<file path="src/rtl/svc_rv_fp_mc_seq_pkg.sv">
// rtl/svc_rv_fp_mc_seq_pkg.sv - shared FP flag definitions for the multi-cycle sequencer
package svc_rv_fp_mc_seq_pkg;

  // Accrued exception flags, bit order {NV,DZ,OF,UF,NX}
  localparam int FFLAGS_W = 5;
  localparam int FF_NV    = 4;
  localparam int FF_DZ    = 3;
  localparam int FF_OF    = 2;
  localparam int FF_UF    = 1;
  localparam int FF_NX    = 0;

  typedef logic [FFLAGS_W-1:0] fflags_t;

  // A CSR write replaces the accumulator, but flags captured in the same
  // cycle must still stick on top of the written value.
  function automatic fflags_t fflags_next(input logic    csr_we,
                                          input fflags_t csr_wdata,
                                          input fflags_t acc,
                                          input fflags_t captured);
    return (csr_we ? csr_wdata : acc) | captured;
  endfunction

endpackage

</file>
<file path="src/rtl/svc_rv_fp_mc_seq.sv">
// rtl/svc_rv_fp_mc_seq.sv - issue/stall/writeback sequencer for FDIV.S and FSQRT.S
module svc_rv_fp_mc_seq
  import svc_rv_fp_mc_seq_pkg::*;
#(
  parameter int TIMEOUT_CYCLES = 64
) (
  input  logic                clk,
  input  logic                rst,
  input  logic                ex_valid,
  input  logic                ex_is_mc,
  input  logic [4:0]          ex_rd,
  input  logic                flush,
  output logic                fpu_op_valid,
  input  logic                fpu_result_valid,
  input  logic [31:0]         fpu_result,
  input  logic [FFLAGS_W-1:0] fpu_fflags,
  output logic                stall,
  output logic                wb_valid,
  input  logic                wb_ready,
  output logic [4:0]          wb_rd,
  output logic [31:0]         wb_result,
  input  logic                csr_fflags_we,
  input  logic [FFLAGS_W-1:0] csr_fflags_wdata,
  output logic [FFLAGS_W-1:0] fflags_acc,
  output logic                timeout
);

  typedef enum logic [2:0] {
    S_IDLE,
    S_ISSUE,
    S_WAIT,
    S_HOLD,
    S_DRAIN
  } state_t;

  localparam logic [7:0] CNT_LAST = 8'(TIMEOUT_CYCLES - 1);

  state_t        state;
  state_t        state_nxt;
  logic [7:0]    cnt;
  logic          accept;
  logic          capture;
  logic          cnt_clr;
  logic          cnt_inc;
  fflags_t       captured;

  // Flags only reach the accumulator when a live (unflushed) op completes
  assign captured = capture ? fpu_fflags : '0;

  // Next-state decode plus all handshake and stall outputs
  always_comb begin
    state_nxt    = state;
    fpu_op_valid = 1'b0;
    stall        = 1'b0;
    wb_valid     = 1'b0;
    timeout      = 1'b0;
    accept       = 1'b0;
    capture      = 1'b0;
    cnt_clr      = 1'b0;
    cnt_inc      = 1'b0;
    case (state)
      S_IDLE: begin
        if (ex_valid && ex_is_mc && !flush) begin
          accept    = 1'b1;
          stall     = 1'b1;
          state_nxt = S_ISSUE;
        end
      end
      S_ISSUE, S_WAIT: begin
        fpu_op_valid = (state == S_ISSUE);
        stall        = 1'b1;
        if (flush) begin
          // A result arriving with the flush is already drained
          state_nxt = fpu_result_valid ? S_IDLE : S_DRAIN;
          cnt_clr   = !fpu_result_valid;
        end else if (fpu_result_valid) begin
          capture   = 1'b1;
          state_nxt = S_HOLD;
        end else if (state == S_ISSUE) begin
          cnt_clr   = 1'b1;
          state_nxt = S_WAIT;
        end else if (cnt == CNT_LAST) begin
          timeout   = 1'b1;
          state_nxt = S_IDLE;
        end else begin
          cnt_inc = 1'b1;
        end
      end
      S_HOLD: begin
        wb_valid = !flush;
        stall    = !wb_ready;
        if (flush || wb_ready) state_nxt = S_IDLE;
      end
      S_DRAIN: begin
        stall = 1'b1;
        if (fpu_result_valid) begin
          state_nxt = S_IDLE;
        end else if (cnt == CNT_LAST) begin
          timeout   = 1'b1;
          state_nxt = S_IDLE;
        end else begin
          cnt_inc = 1'b1;
        end
      end
      default: state_nxt = S_IDLE;
    endcase
  end

  // State register and inline timeout counter
  always_ff @(posedge clk) begin
    if (rst) begin
      state <= S_IDLE;
      cnt   <= '0;
    end else begin
      state <= state_nxt;
      if (cnt_clr)      cnt <= '0;
      else if (cnt_inc) cnt <= cnt + 8'd1;
    end
  end

  // Destination, result and sticky flag registers
  always_ff @(posedge clk) begin
    if (rst) begin
      wb_rd      <= '0;
      wb_result  <= '0;
      fflags_acc <= '0;
    end else begin
      if (accept)  wb_rd     <= ex_rd;
      if (capture) wb_result <= fpu_result;
      fflags_acc <= fflags_next(csr_fflags_we, csr_fflags_wdata, fflags_acc, captured);
    end
  end

endmodule

</file>
<file path="config.mk">
export PLATFORM = ihp-sg13g2
export DESIGN_NAME = svc_rv_fp_mc_seq
export DESIGN_NICKNAME = d
export VERILOG_FILES = /design/src/rtl/svc_rv_fp_mc_seq_pkg.sv /design/src/rtl/svc_rv_fp_mc_seq.sv
export SDC_FILE = /design/constraint.sdc
export NUM_CORES = 1
export LEC_CHECK = 0
export ABC_AREA = 1
export BUFFER_PORTS_ARGS = -buffer_cell sg13g2_buf_2
export CELL_PAD_IN_SITES_DETAIL_PLACEMENT = 1
export CELL_PAD_IN_SITES_GLOBAL_PLACEMENT = 1
export CORE_UTILIZATION = 35
export CTS_BUF_LIST = sg13g2_buf_8 sg13g2_buf_16
export CTS_CLUSTER_DIAMETER = 150
export DETAILED_ROUTE_END_ITERATION = 6
export GPL_TIMING_DRIVEN = 1
export HOLD_SLACK_MARGIN = 0.05
export PLACE_DENSITY = 0.75
export SETUP_SLACK_MARGIN = 0.4
export SLEW_MARGIN = 30
export SYNTH_ARGS = -nofsm -noshare
export SYNTH_HDL_FRONTEND = slang
export SYNTH_SLANG_ARGS = --single-unit
export TNS_END_PERCENT = 20
</file>
<file path="constraint.sdc">
create_clock -name clk -period 1 [get_ports clk]
set_clock_uncertainty 0.15 [all_clocks]
set_input_delay 0 -clock clk [delete_from_list [all_inputs] [get_ports clk]]
set_output_delay 0 -clock clk [all_outputs]
set_load 0.01 [all_outputs]
</file>
=== After elaboration in Yosys (flattened, before gate mapping) ===
Cells that the tools add are included.

* Register bits after elaboration: 53
* Output and inout port bits: 46

* Reduce and logical (&&, ||, !) cells: 11
* Mux-type cells: 35
* $add $sub $neg: 1
* Equality and inequality tests: 7
* Bitwise logic cells: 1

{| class="wikitable"
|+ Operator list
! cell !! number
|-
| $mux W3 || 8
|-
| $mux W1 || 21
|-
| $pmux W3 S4 || 1
|-
| $mux W5 || 2
|-
| $add A8 B1 Y8 const B || 1
|-
| $eq A8 B6 Y1 const B || 1
|-
| $eq A3 B2 Y1 const B || 2
|-
| $or A5 B5 Y5 || 1
|-
| $ne A2 B2 Y1 const B || 2
|-
| $pmux W1 S2 || 2
|-
| $reduce_or A2 Y1 || 2
|-
| $eq A3 B1 Y1 const B || 1
|-
| $eq A3 B3 Y1 const B || 1
|-
| $logic_not A1 Y1 || 3
|-
| $logic_not A3 Y1 || 1
|-
| $pmux W1 S3 || 1
|-
| $reduce_or A3 Y1 || 1
|-
| $logic_and A1 B1 Y1 || 2
|-
| $reduce_and A2 Y1 || 1
|-
| $logic_or A1 B1 Y1 || 1
|}

=== Longest topological paths before layout ===
Gate-level depths: netlist of run 1.

* Depth in word-level cells: 6
* Gate-level depth with buffers: 8

=== Worst setup path before layout of run 1 ===
OpenSTA, ideal clock, no wires.

* Path type: register to register
* Start point: register state[1]
* End point: register wb_result[25]
* Library setup time: 0.122 ns
* Setup slack: -0.096 ns
* Period minus slack after synthesis: 1.096 ns
* Path buffers: 2
* Data arrival time: 0.824 ns
* Cell stages (with the launch flop): 9
* Cell sequence: dfrbpq_1 > nand2_2 > nand2_1 > nor3_2 > nand2_2 > buf_4 > buf_4 > o21ai_1 > a21oi_1

* Word-level cells in the longest chain between the ends: 3
* Elaborated cells between the ends (all ways): 4

{| class="wikitable"
|+ Ends and longest elaborated chain
! what !! RTL line !! text
|-
| from (decl) || svc_rv_fp_mc_seq.sv:38 || <nowiki>state_t state;</nowiki>
|-
| from (signal assigned) || svc_rv_fp_mc_seq.sv:115 || <nowiki>state <= state_nxt;</nowiki>
|-
| $eq A3 B1 Y1 or $eq A3 B2 Y1 (tied branches) || svc_rv_fp_mc_seq.sv:61 || <nowiki>case (state)</nowiki>
|-
| $reduce_or A2 Y1 * || svc_rv_fp_mc_seq.sv:61 ||
|-
| $mux W1 * || svc_rv_fp_mc_seq.sv:61 ||
|-
| to (signal assigned) || svc_rv_fp_mc_seq.sv:129 || <nowiki>if (capture) wb_result <= fpu_result;</nowiki>
|-
| to (decl) || svc_rv_fp_mc_seq.sv:21 || <nowiki>output logic [31:0] wb_result,</nowiki>
|}

Every way passes the cells marked *; elsewhere a longest branch is shown, timed or not.
A chain may end at the register's enable or synchronous reset.

=== Final worst setup path of run 1 ===
* Start point: register state[1]
* End point: register cnt[3]

* Word-level cells in the longest chain between the ends: 6
* Elaborated cells between the ends (all ways): 13

{| class="wikitable"
|+ Ends and longest elaborated chain
! what !! RTL line !! text
|-
| $eq A3 B1 Y1 || svc_rv_fp_mc_seq.sv:61, svc_rv_fp_mc_seq.sv:79 ||
|-
| $mux W1 || svc_rv_fp_mc_seq.sv:79 || <nowiki>end else if (state == S_ISSUE) begin</nowiki>
|-
| $mux W1 || svc_rv_fp_mc_seq.sv:76 || <nowiki>end else if (fpu_result_valid) begin</nowiki>
|-
| $mux W1 || svc_rv_fp_mc_seq.sv:72 || <nowiki>if (flush) begin</nowiki>
|-
| $mux W1 || svc_rv_fp_mc_seq.sv:61 ||
|-
| $reduce_or A2 Y1 (no line) || n/a ||
|-
| to (signal assigned) || svc_rv_fp_mc_seq.sv:117 || <nowiki>else if (cnt_inc) cnt <= cnt + 8'd1;</nowiki>
|-
| to (decl) || svc_rv_fp_mc_seq.sv:40 || <nowiki>logic [7:0] cnt;</nowiki>
|}

Several ways; a longest one is shown, not always the timed one.

==> impl_metrics.toml, run 1 <==
[status]
status = "finished, violations left"
violations = "negative hold slack, negative setup slack"

[detailed_routing]
drtIter0Drc = 83
drt-metal2-wl_um = 7010
drc_errors = 0
routed_wl_um = 11800
wire_per_inst_um = 23.0
vias = 2534
firstDrtPassIters = 4
ant_nets = 0
wl_metal3_um = 4630
vias_per_cell = 4.95
wl_metal4_um = 163

[global_route]
grt_pass1_vias = 2675
grt_max_degree = 9
grt_pass1_wl_um = 17700
grt.overflow.total = 0
antenna_found_initial = 0
grt_util_all_layers_pct = 7.02

[hold_path]
min_path_type = "primary input to flop"
hold_depth = 3

[placed_design]
pre_cts_slack_ns = -0.187
place_congestion = 0.481
hpwl_um = 9070
port_buffers = 100

[timing]
drv_fanout = 0
fin_ws_ns = -0.183
tightest_slew_ns = 0.190
slew_viol_final = 0
final.setup.tns_ns = -7.08
layout_min_cycle_time_ns = 1.18
rsz0062_at_grt = "yes"
fin_crit_sh_pct = 118
hold_violations = 52
relSlewSlack_pct = 92.4
fin_worst_hold_slack_ns = -0.149
setup_viol = 55
timing.fmax_ghz = 0.845

[floorplanning]
core.rowCount = 30
die_y_um = 150
dieArea_sq_um = 22500
io_pins = 101
start_util_pct = 35.7
core_sq_um = 13000
die_x_um = 150
tap_cells = 0

[clock_network]
clockRootBuffer = "buf_8"
cts_buffers = 9
cts.sinks = 53
htreeDepth = 3
clk_latency_ns = 0.17
path_clk_slew_ns = 0.03
cts_tree = "done"
cts_buffer_depth = 2

[final_layout]
multiInputGateArea_sq_um = 1690
final_cell_mix = "98 x buf_2, 54 x inv_1, 53 x tiehi, 48 x a21oi_1, 45 x o21ai_1"
final_common_cell = "buf_2"
seq_area_sq_um = 2620
drive_gt1_share_pct = 37.1
final_core_util_pct = 53.7
nFillCells = 911
num_antenna_cells = 0
area_delta_synth_final_pct = 50.4
nNetsFinal = 563

[synthesis]
ys_ff_latch = 53
yosys_warnings = 1
syn_area_sq_um = 4620
syn_area_per_cell_sq_um = 15.7
postSynthCellCount = 295
synth_cell_types = 23
ys_seq_area_share_pct = 56.2

[worst_setup_path]
arrival_ns = 1.09
cp-end-kind = "flop"
worstSetupPathType = "flop to flop"
crit_fanout = 4
startpoint_type = "flop"
cp.required_ns = 0.91
rr_worst_depth = 9

[power]
irDropWorstVdd_mv = 6.29
power_mw = 4.67
p_leak_nw = 366
power_density_nw_per_um2 = 671

[flow_run]
max_cap_violations = 0
cells in the mapped netlist (all sizes together):
cell type / n / area share (%)
nand2b: 8 / 1.6
nand3: 7 / 1.4
xnor2: 3 / 0.94
and3: 1 / 0.27
dfrbpq: 53 / 56
o21ai: 45 / 8.8
nor3: 6 / 1.5
nor2: 8 / 1.3
inv: 54 / 6.5
buf: 14 / 3.1
tiehi: 1 / 0.16
nand3b: 1 / 0.27
nand2: 33 / 5.7
xor2: 2 / 0.63
a21oi: 57 / 11
nor2b: 2 / 0.47
cell type report:
type / instances / share of cell area (%)
clock buffer: 9 / 3.05
clock inverter: 6 / 0.470
inverter: 54 / 4.38
multi-input combinational: 173 / 24.3
sequential: 53 / 37.7
tie: 53 / 5.53
timing repair buffer: 164 / 24.6
registers in the layout (all words and copies together), names as in the netlist:
name / count
wb_result: 32
cnt: 8
fflags_acc: 5
wb_rd: 5
state: 3
metrics by stage:
stage | instances | instance area [sq um] | hold slack, ns
floorplan | 347 | 5030 | -0.111
global placement | 486 | 6240 | 0.0308
detailed placement | 486 | 6240 | 0.0349
CTS | 511 | 6700 | -0.157
global route | 512 | 6950 | -0.154
finish | 512 | 6950 | -0.149
timing repair:
action	CTS	global route
endpoints found under the hold margin	53	53
setup buffers	10	1
pin swaps	12	11
resized for setup	25	37
setup endpoints to repair	98	99
where the power goes:
group          internal, mW  total, mW  switching (mW)
Sequential             2.98       3.01          0.0288
Clock                 0.682       1.22           0.542
Combinational         0.212      0.440           0.228
path summary, 6_finish.rpt:
| path | from | to | slack, ns |
|---|---|---|---|
| max | state[1]$_SDFFE_PP0P_ | cnt[3]$_SDFFE_PP0P_ | -0.18 |
| min | fpu_fflags[4] | fflags_acc[4]$_SDFF_PP0_ | -0.15 |
| max reg2reg | state[1]$_SDFFE_PP0P_ | cnt[3]$_SDFFE_PP0P_ | -0.18 |
| min reg2reg | wb_result[12]$_SDFFE_PP0P_ | wb_result[12]$_SDFFE_PP0P_ | 0.13 |
routing by layer:
metal	up-vias	GRT usage (%)	part of all wire, %
Metal5	-	0	0
Metal3	38	9.84	39
Metal1	1369	-	-
Metal2	1127	19.3	59
Metal4	0	0	1.4
logic make-up (layout without fill, tap and decap cells):
kind of cell	count (synthesis)	count (layout)	synth area share, %
compound gates	102	102	20.0
other cells	1	53	0.157
xor+xnor	5	5	1.57
buf+inv	68	233	9.58
flops	53	53	56.2
simple gates	66	66	12.5
critical path, stage by stage (launching register included):
cell	delay, ns
dfrbpq_2	0.20
nor2_2	0.12
inv_2	0.06
nor2_2	0.08
nand2_2	0.10
nand2_2	0.08
nand2_2	0.09
buf_8	0.10
nand2_2	0.03
a21oi_2	0.05
(Power assumes the default switching activity.)
==> run 2: changes to the inputs <==
--- a/config.mk
+++ b/config.mk
@@ -7,15 +7,13 @@
 export LEC_CHECK = 0
 export ABC_AREA = 1
 export BUFFER_PORTS_ARGS = -buffer_cell sg13g2_buf_2
-export CELL_PAD_IN_SITES_DETAIL_PLACEMENT = 1
-export CELL_PAD_IN_SITES_GLOBAL_PLACEMENT = 1
-export CORE_UTILIZATION = 35
+export CORE_UTILIZATION = 41
 export CTS_BUF_LIST = sg13g2_buf_8 sg13g2_buf_16
 export CTS_CLUSTER_DIAMETER = 150
 export DETAILED_ROUTE_END_ITERATION = 6
 export GPL_TIMING_DRIVEN = 1
 export HOLD_SLACK_MARGIN = 0.05
-export PLACE_DENSITY = 0.75
+export PLACE_DENSITY = 0.68
 export SETUP_SLACK_MARGIN = 0.4
 export SLEW_MARGIN = 30
 export SYNTH_ARGS = -nofsm -noshare
==> impl_metrics.toml, run 2 (synthesized netlist as in run 1, its figures left out) <==
[worst_setup_path]
r2r-end = "wb_result[3]$_SDFFE_PP0P_"
cp_common_cell = "nand2_2"
slowest_delay_ns = 0.20
crit_fanout = 6
rr_worst_depth = 8
worstSetupPathType = "flop to flop"
cpLargestDelayFamily = "simple AND/OR/NAND/NOR gates"
slowest_stage = "dfrbpq_2"
arrival_ns = 1.11
cp.required_ns = 0.91
cp-end-kind = "flop"
worstPathCellList = "nand2_2 -> nand2_2 -> nor3_2 -> nand2_2 -> buf_8 -> buf_2 -> o21ai_1 -> a21oi_1"
crit_buf_inv = 2
r2r_start = "state[0]$_SDFFE_PP0P_"
startpoint_type = "flop"
r2r_slack_ns = -0.21

[timing]
setup_viol = 55
timing.fmax_ghz = 0.827
hold_violations = 52
layout_min_cycle_time_ns = 1.21
drv_fanout = 0
fin_worst_hold_slack_ns = -0.147
tightest_slew_ns = 0.186
rsz0062_at_grt = "yes"
fin_crit_sh_pct = 121
relSlewSlack_pct = 92.6
slew_viol_final = 0
final.setup.tns_ns = -8.16
fin_ws_ns = -0.210

[hold_path]
min_path_type = "primary input to flop"
min_from = "fpu_fflags[1]"
hold_depth = 3
min_to = "fflags_acc[1]$_SDFF_PP0_"

[global_route]
grt_pass1_wl_um = 15700
antenna_found_initial = 0
grt_util_all_layers_pct = 6.98
grt_max_degree = 9
grt_pass1_vias = 2524
grt.overflow.total = 0

[detailed_routing]
routed_wl_um = 10400
wire_per_inst_um = 20.2
vias_per_cell = 4.79
drc_errors = 0
vias = 2467
drtIter0Drc = 141
firstDrtPassIters = 4
ant_nets = 0

[power]
netSwitchingFraction_pct = 17.0
sequentialPowerShare_pct = 64.3
p_leak_nw = 283
pwr-share-comb_pct = 9.2
p_sw_mw = 0.791
irDropWorstVdd_mv = 12.3
clockPowerShare_pct = 26.4
power_density_nw_per_um2 = 675
internal-power_mw = 3.87
power_mw = 4.66

[clock_network]
cts.sinks = 53
clk_latency_ns = 0.17
cts_buffers = 9
cts_buffer_depth = 2
htreeDepth = 3
path_clk_slew_ns = 0.03
clockRootBuffer = "buf_8"
cts_tree = "done"

[floorplanning]
die_x_um = 141
start_util_pct = 42.9
core.rowCount = 27
io_pins = 101
die_y_um = 141
core_sq_um = 10800
tap_cells = 0
dieArea_sq_um = 19900

[final_layout]
nNetsFinal = 565
nFillCells = 573
regMostFlops = "wb_result"
largest_reg_flops = 32
seq_area_sq_um = 2600
final_core_util_pct = 64.1
final_common_cell = "buf_2"
multiInputGateArea_sq_um = 1670
final_cell_mix = "108 x buf_2, 55 x inv_1, 53 x tiehi, 49 x dfrbpq_1, 48 x a21oi_1"
top_regs = "wb_result x32, cnt x8"
area_delta_synth_final_pct = 49.3
drive_gt1_share_pct = 33.2
num_antenna_cells = 0

[flow_run]
max_cap_violations = 0

[placed_design]
hpwl_um = 8060
port_buffers = 100
place_congestion = 0.456

[status]
status = "finished, violations left"
violations = "negative hold slack, negative setup slack"
## run 2: worst min-delay path, cell delays in order
cell	delay, ns
buf_2	0.06
nand2_1	0.03
a21oi_1	0.05
## run 2: worst max path at each step
stage,endpoint,startpoint,slack [ns],cells after the start
2_1_floorplan,wb_result[25]$_SDFFE_PP0P_,state[2]$_SDFFE_PP0P_,-0.08,8
3_3_place_gp,wb_result[9]$_SDFFE_PP0P_,state[0]$_SDFFE_PP0P_,-0.14,8
3_5_place_dp,wb_result[28]$_SDFFE_PP0P_,state[0]$_SDFFE_PP0P_,-0.19,8
4_1_cts,wb_result[28]$_SDFFE_PP0P_,state[0]$_SDFFE_PP0P_,-0.15,8
5_1_grt,wb_result[3]$_SDFFE_PP0P_,state[0]$_SDFFE_PP0P_,-0.28,8
6_report,wb_result[3]$_SDFFE_PP0P_,state[0]$_SDFFE_PP0P_,-0.21,8
## run 2: layer usage
layer | vias to the layer above | GRT usage (%) | routed length [um]
Metal1 | 1376 | - | -
Metal2 | 1050 | 19.1 | 6210
Metal3 | 41 | 9.94 | 3950
Metal4 | 0 | 0 | 220
Metal5 | - | 0 | 0
## run 2: layout make-up
cell class,instances,share of cell area [%]
sequential,53,37.7
clock buffer,9,3.07
timing repair buffer,166,24.5
tie,53,5.57
inverter,54,4.42
multi-input combinational,173,24.2
clock inverter,7,0.552
## run 2: what timing repair did
action                                 4_1_cts  5_1_grt
pin swaps                                   16        8
gates resized for setup                     31       13
setup endpoints to repair                   94       99
endpoints found under the hold margin       53       53
setup buffers                               10        3
## run 2: power groups by stage
stage / combinational, mW / clock, mW / sequential, mW
finish: 0.430 / 1.23 / 3.00
floorplan: 0.163 / 0 / 3.04
global route: 0.478 / 1.34 / 3.00
global placement: 0.374 / 0 / 3.02
detailed placement: 0.379 / 0 / 3.02
CTS: 0.408 / 1.27 / 2.99
## run 2: stage by stage
stage	instance area, sq um	cells	setup WS (ns)	hold WS (ns)
floorplan	5030	347	-0.0784	-0.111
finish	6900	515	-0.210	-0.147
CTS	6740	512	-0.154	-0.155
detailed placement	6250	486	-0.186	0.0328
global route	6900	515	-0.285	-0.149
global placement	6250	486	-0.143	0.0293
==> run 3: changes to the inputs <==
--- a/config.mk
+++ b/config.mk
@@ -13,7 +13,7 @@
 export DETAILED_ROUTE_END_ITERATION = 6
 export GPL_TIMING_DRIVEN = 1
 export HOLD_SLACK_MARGIN = 0.05
-export PLACE_DENSITY = 0.68
+export PLACE_DENSITY_LB_ADDON = 0.25
 export SETUP_SLACK_MARGIN = 0.4
 export SLEW_MARGIN = 30
 export SYNTH_ARGS = -nofsm -noshare
==> impl_metrics.toml, run 3 (synthesized netlist as in run 1, its figures left out) <==
[global_route]
grt.overflow.total = 0
grt_pass1_wl_um = 15600
grt_max_degree = 9
use_metal2_pct = 19.6
use_metal4_pct = 0.140
grt_pass1_vias = 2457
grt_util_all_layers_pct = 7.08
top_usage_layer = "Metal2"
antenna_found_initial = 0
grtUsagemetal3_pct = 9.77

[clock_network]
path_clk_slew_ns = 0.03
cts_tree = "done"
cts.sinks = 53
cts_buffer_depth = 2
htreeDepth = 3
clockRootBuffer = "buf_8"
cts_buffers = 9
clk_latency_ns = 0.18

[placed_design]
port_buffers = 100
dp.cells = 491
hpwl_um = 8310
dpl-instance-area_sq_um = 6290
pre_cts_slack_ns = -0.243
place_congestion = 0.457

[status]
status = "finished, violations left"
violations = "negative hold slack, negative setup slack"

[detailed_routing]
ant_nets = 0
drt-metal2-wl_um = 6360
drc_errors = 0
wl_metal3_um = 3960
wire_per_inst_um = 20.4
wl_metal4_um = 227
routed_wl_um = 10500
vias = 2501
drtIter0Drc = 120
vias_per_cell = 4.83
firstDrtPassIters = 4

[timing]
hold_violations = 45
timing.fmax_ghz = 0.814
slew_viol_final = 0
final.setup.tns_ns = -8.84
rsz0062_at_grt = "yes"
fin_worst_hold_slack_ns = -0.180
setup_viol = 54
layout_min_cycle_time_ns = 1.23
relSlewSlack_pct = 91.6
fin_crit_sh_pct = 123
fin_ws_ns = -0.229
drv_fanout = 0
tightest_slew_ns = 0.212

[floorplanning]
dieArea_sq_um = 19900
core_sq_um = 10800
io_pins = 101
core.rowCount = 27
die_y_um = 141
tap_cells = 0
die_x_um = 141
start_util_pct = 42.9

[final_layout]
drive_gt1_share_pct = 34.6
top_regs = "wb_result x32, cnt x8"
final_area_sq_um = 7150
seq_area_sq_um = 2620
area_delta_synth_final_pct = 54.6
nFillCells = 555
largest_reg_flops = 32
fin_cells = 518
final_cell_mix = "100 x buf_2, 57 x inv_1, 53 x tiehi, 50 x a21oi_1, 46 x buf_1"
regMostFlops = "wb_result"
num_antenna_cells = 0
multiInputGateArea_sq_um = 1650
final_common_cell = "buf_2"
nNetsFinal = 568

[power]
p_leak_nw = 277
irDropWorstVdd_mv = 6.28
power_density_nw_per_um2 = 657

[worst_setup_path]
cp.required_ns = 0.90
arrival_ns = 1.13
startpoint_type = "flop"
worstSetupPathType = "flop to flop"
crit_fanout = 7
r2r_start = "state[1]$_SDFFE_PP0P_"
setup.worst_path.start = "state[1]$_SDFFE_PP0P_"
cp-end-kind = "flop"

[hold_path]
min_from = "rst"
min_path_type = "primary input to flop"

[flow_run]
max_cap_violations = 0
## run 3: changes by cell type in the layout (fill, tap and decap cells not counted), sizes merged
cell,delta
buf,+3
## run 3: final cells by class
cell class / count / area share (%)
clock buffer: 9 / 2.97
clock inverter: 7 / 0.533
inverter: 54 / 4.37
multi-input combinational: 173 / 23.2
sequential: 53 / 36.7
tie: 53 / 5.38
timing repair buffer: 169 / 26.9
## run 3: per-stage QoR
stage / utilization, % / hold WS [ns] / power, mW
after floorplan: - / -0.111 / 3.20
after global placement: 58.3 / 0.00142 / 3.40
after detailed placement: 58.3 / 0.000499 / 3.41
after CTS: 63.9 / -0.194 / 4.68
after global routing: 66.3 / -0.197 / 4.86
final: 66.3 / -0.180 / 4.69
## run 3: repair_timing
action	CTS	global route
setup endpoints to repair	98	99
endpoints found under the hold margin	53	53
gates resized for setup	34	33
pin swaps	14	12
setup buffers	7	4
## run 3: worst paths after layout
path | slack (ns) | cells past startpoint | end
setup / recovery | -0.23 | 9 | wb_result[14]$_SDFFE_PP0P_
hold / removal | -0.18 | 2 | fflags_acc[1]$_SDFF_PP0_
setup reg to reg | -0.23 | 9 | wb_result[14]$_SDFFE_PP0P_
hold reg to reg | 0.13 | 2 | wb_result[8]$_SDFFE_PP0P_
## run 3: where the power goes
part / switching [mW] / internal [mW]
combinational: 0.228 / 0.239
clock: 0.539 / 0.684
sequential: 0.0259 / 2.98
## run 3: worst max-delay path, cell delays in order, from the launching register on
cell and delay (ns):
dfrbpq_2 0.20, nand2_2 0.05, nand2_2 0.06, nor3_2 0.14, nand2_2 0.10, buf_8 0.11, buf_16 0.08, buf_8 0.07
o21ai_1 0.10, a21oi_1 0.06
## run 3: metal layers
metal,share of wire [%],vias up
Metal5,0,-
Metal4,2.2,0
Metal3,38,34
Metal2,60,1084
Metal1,-,1383
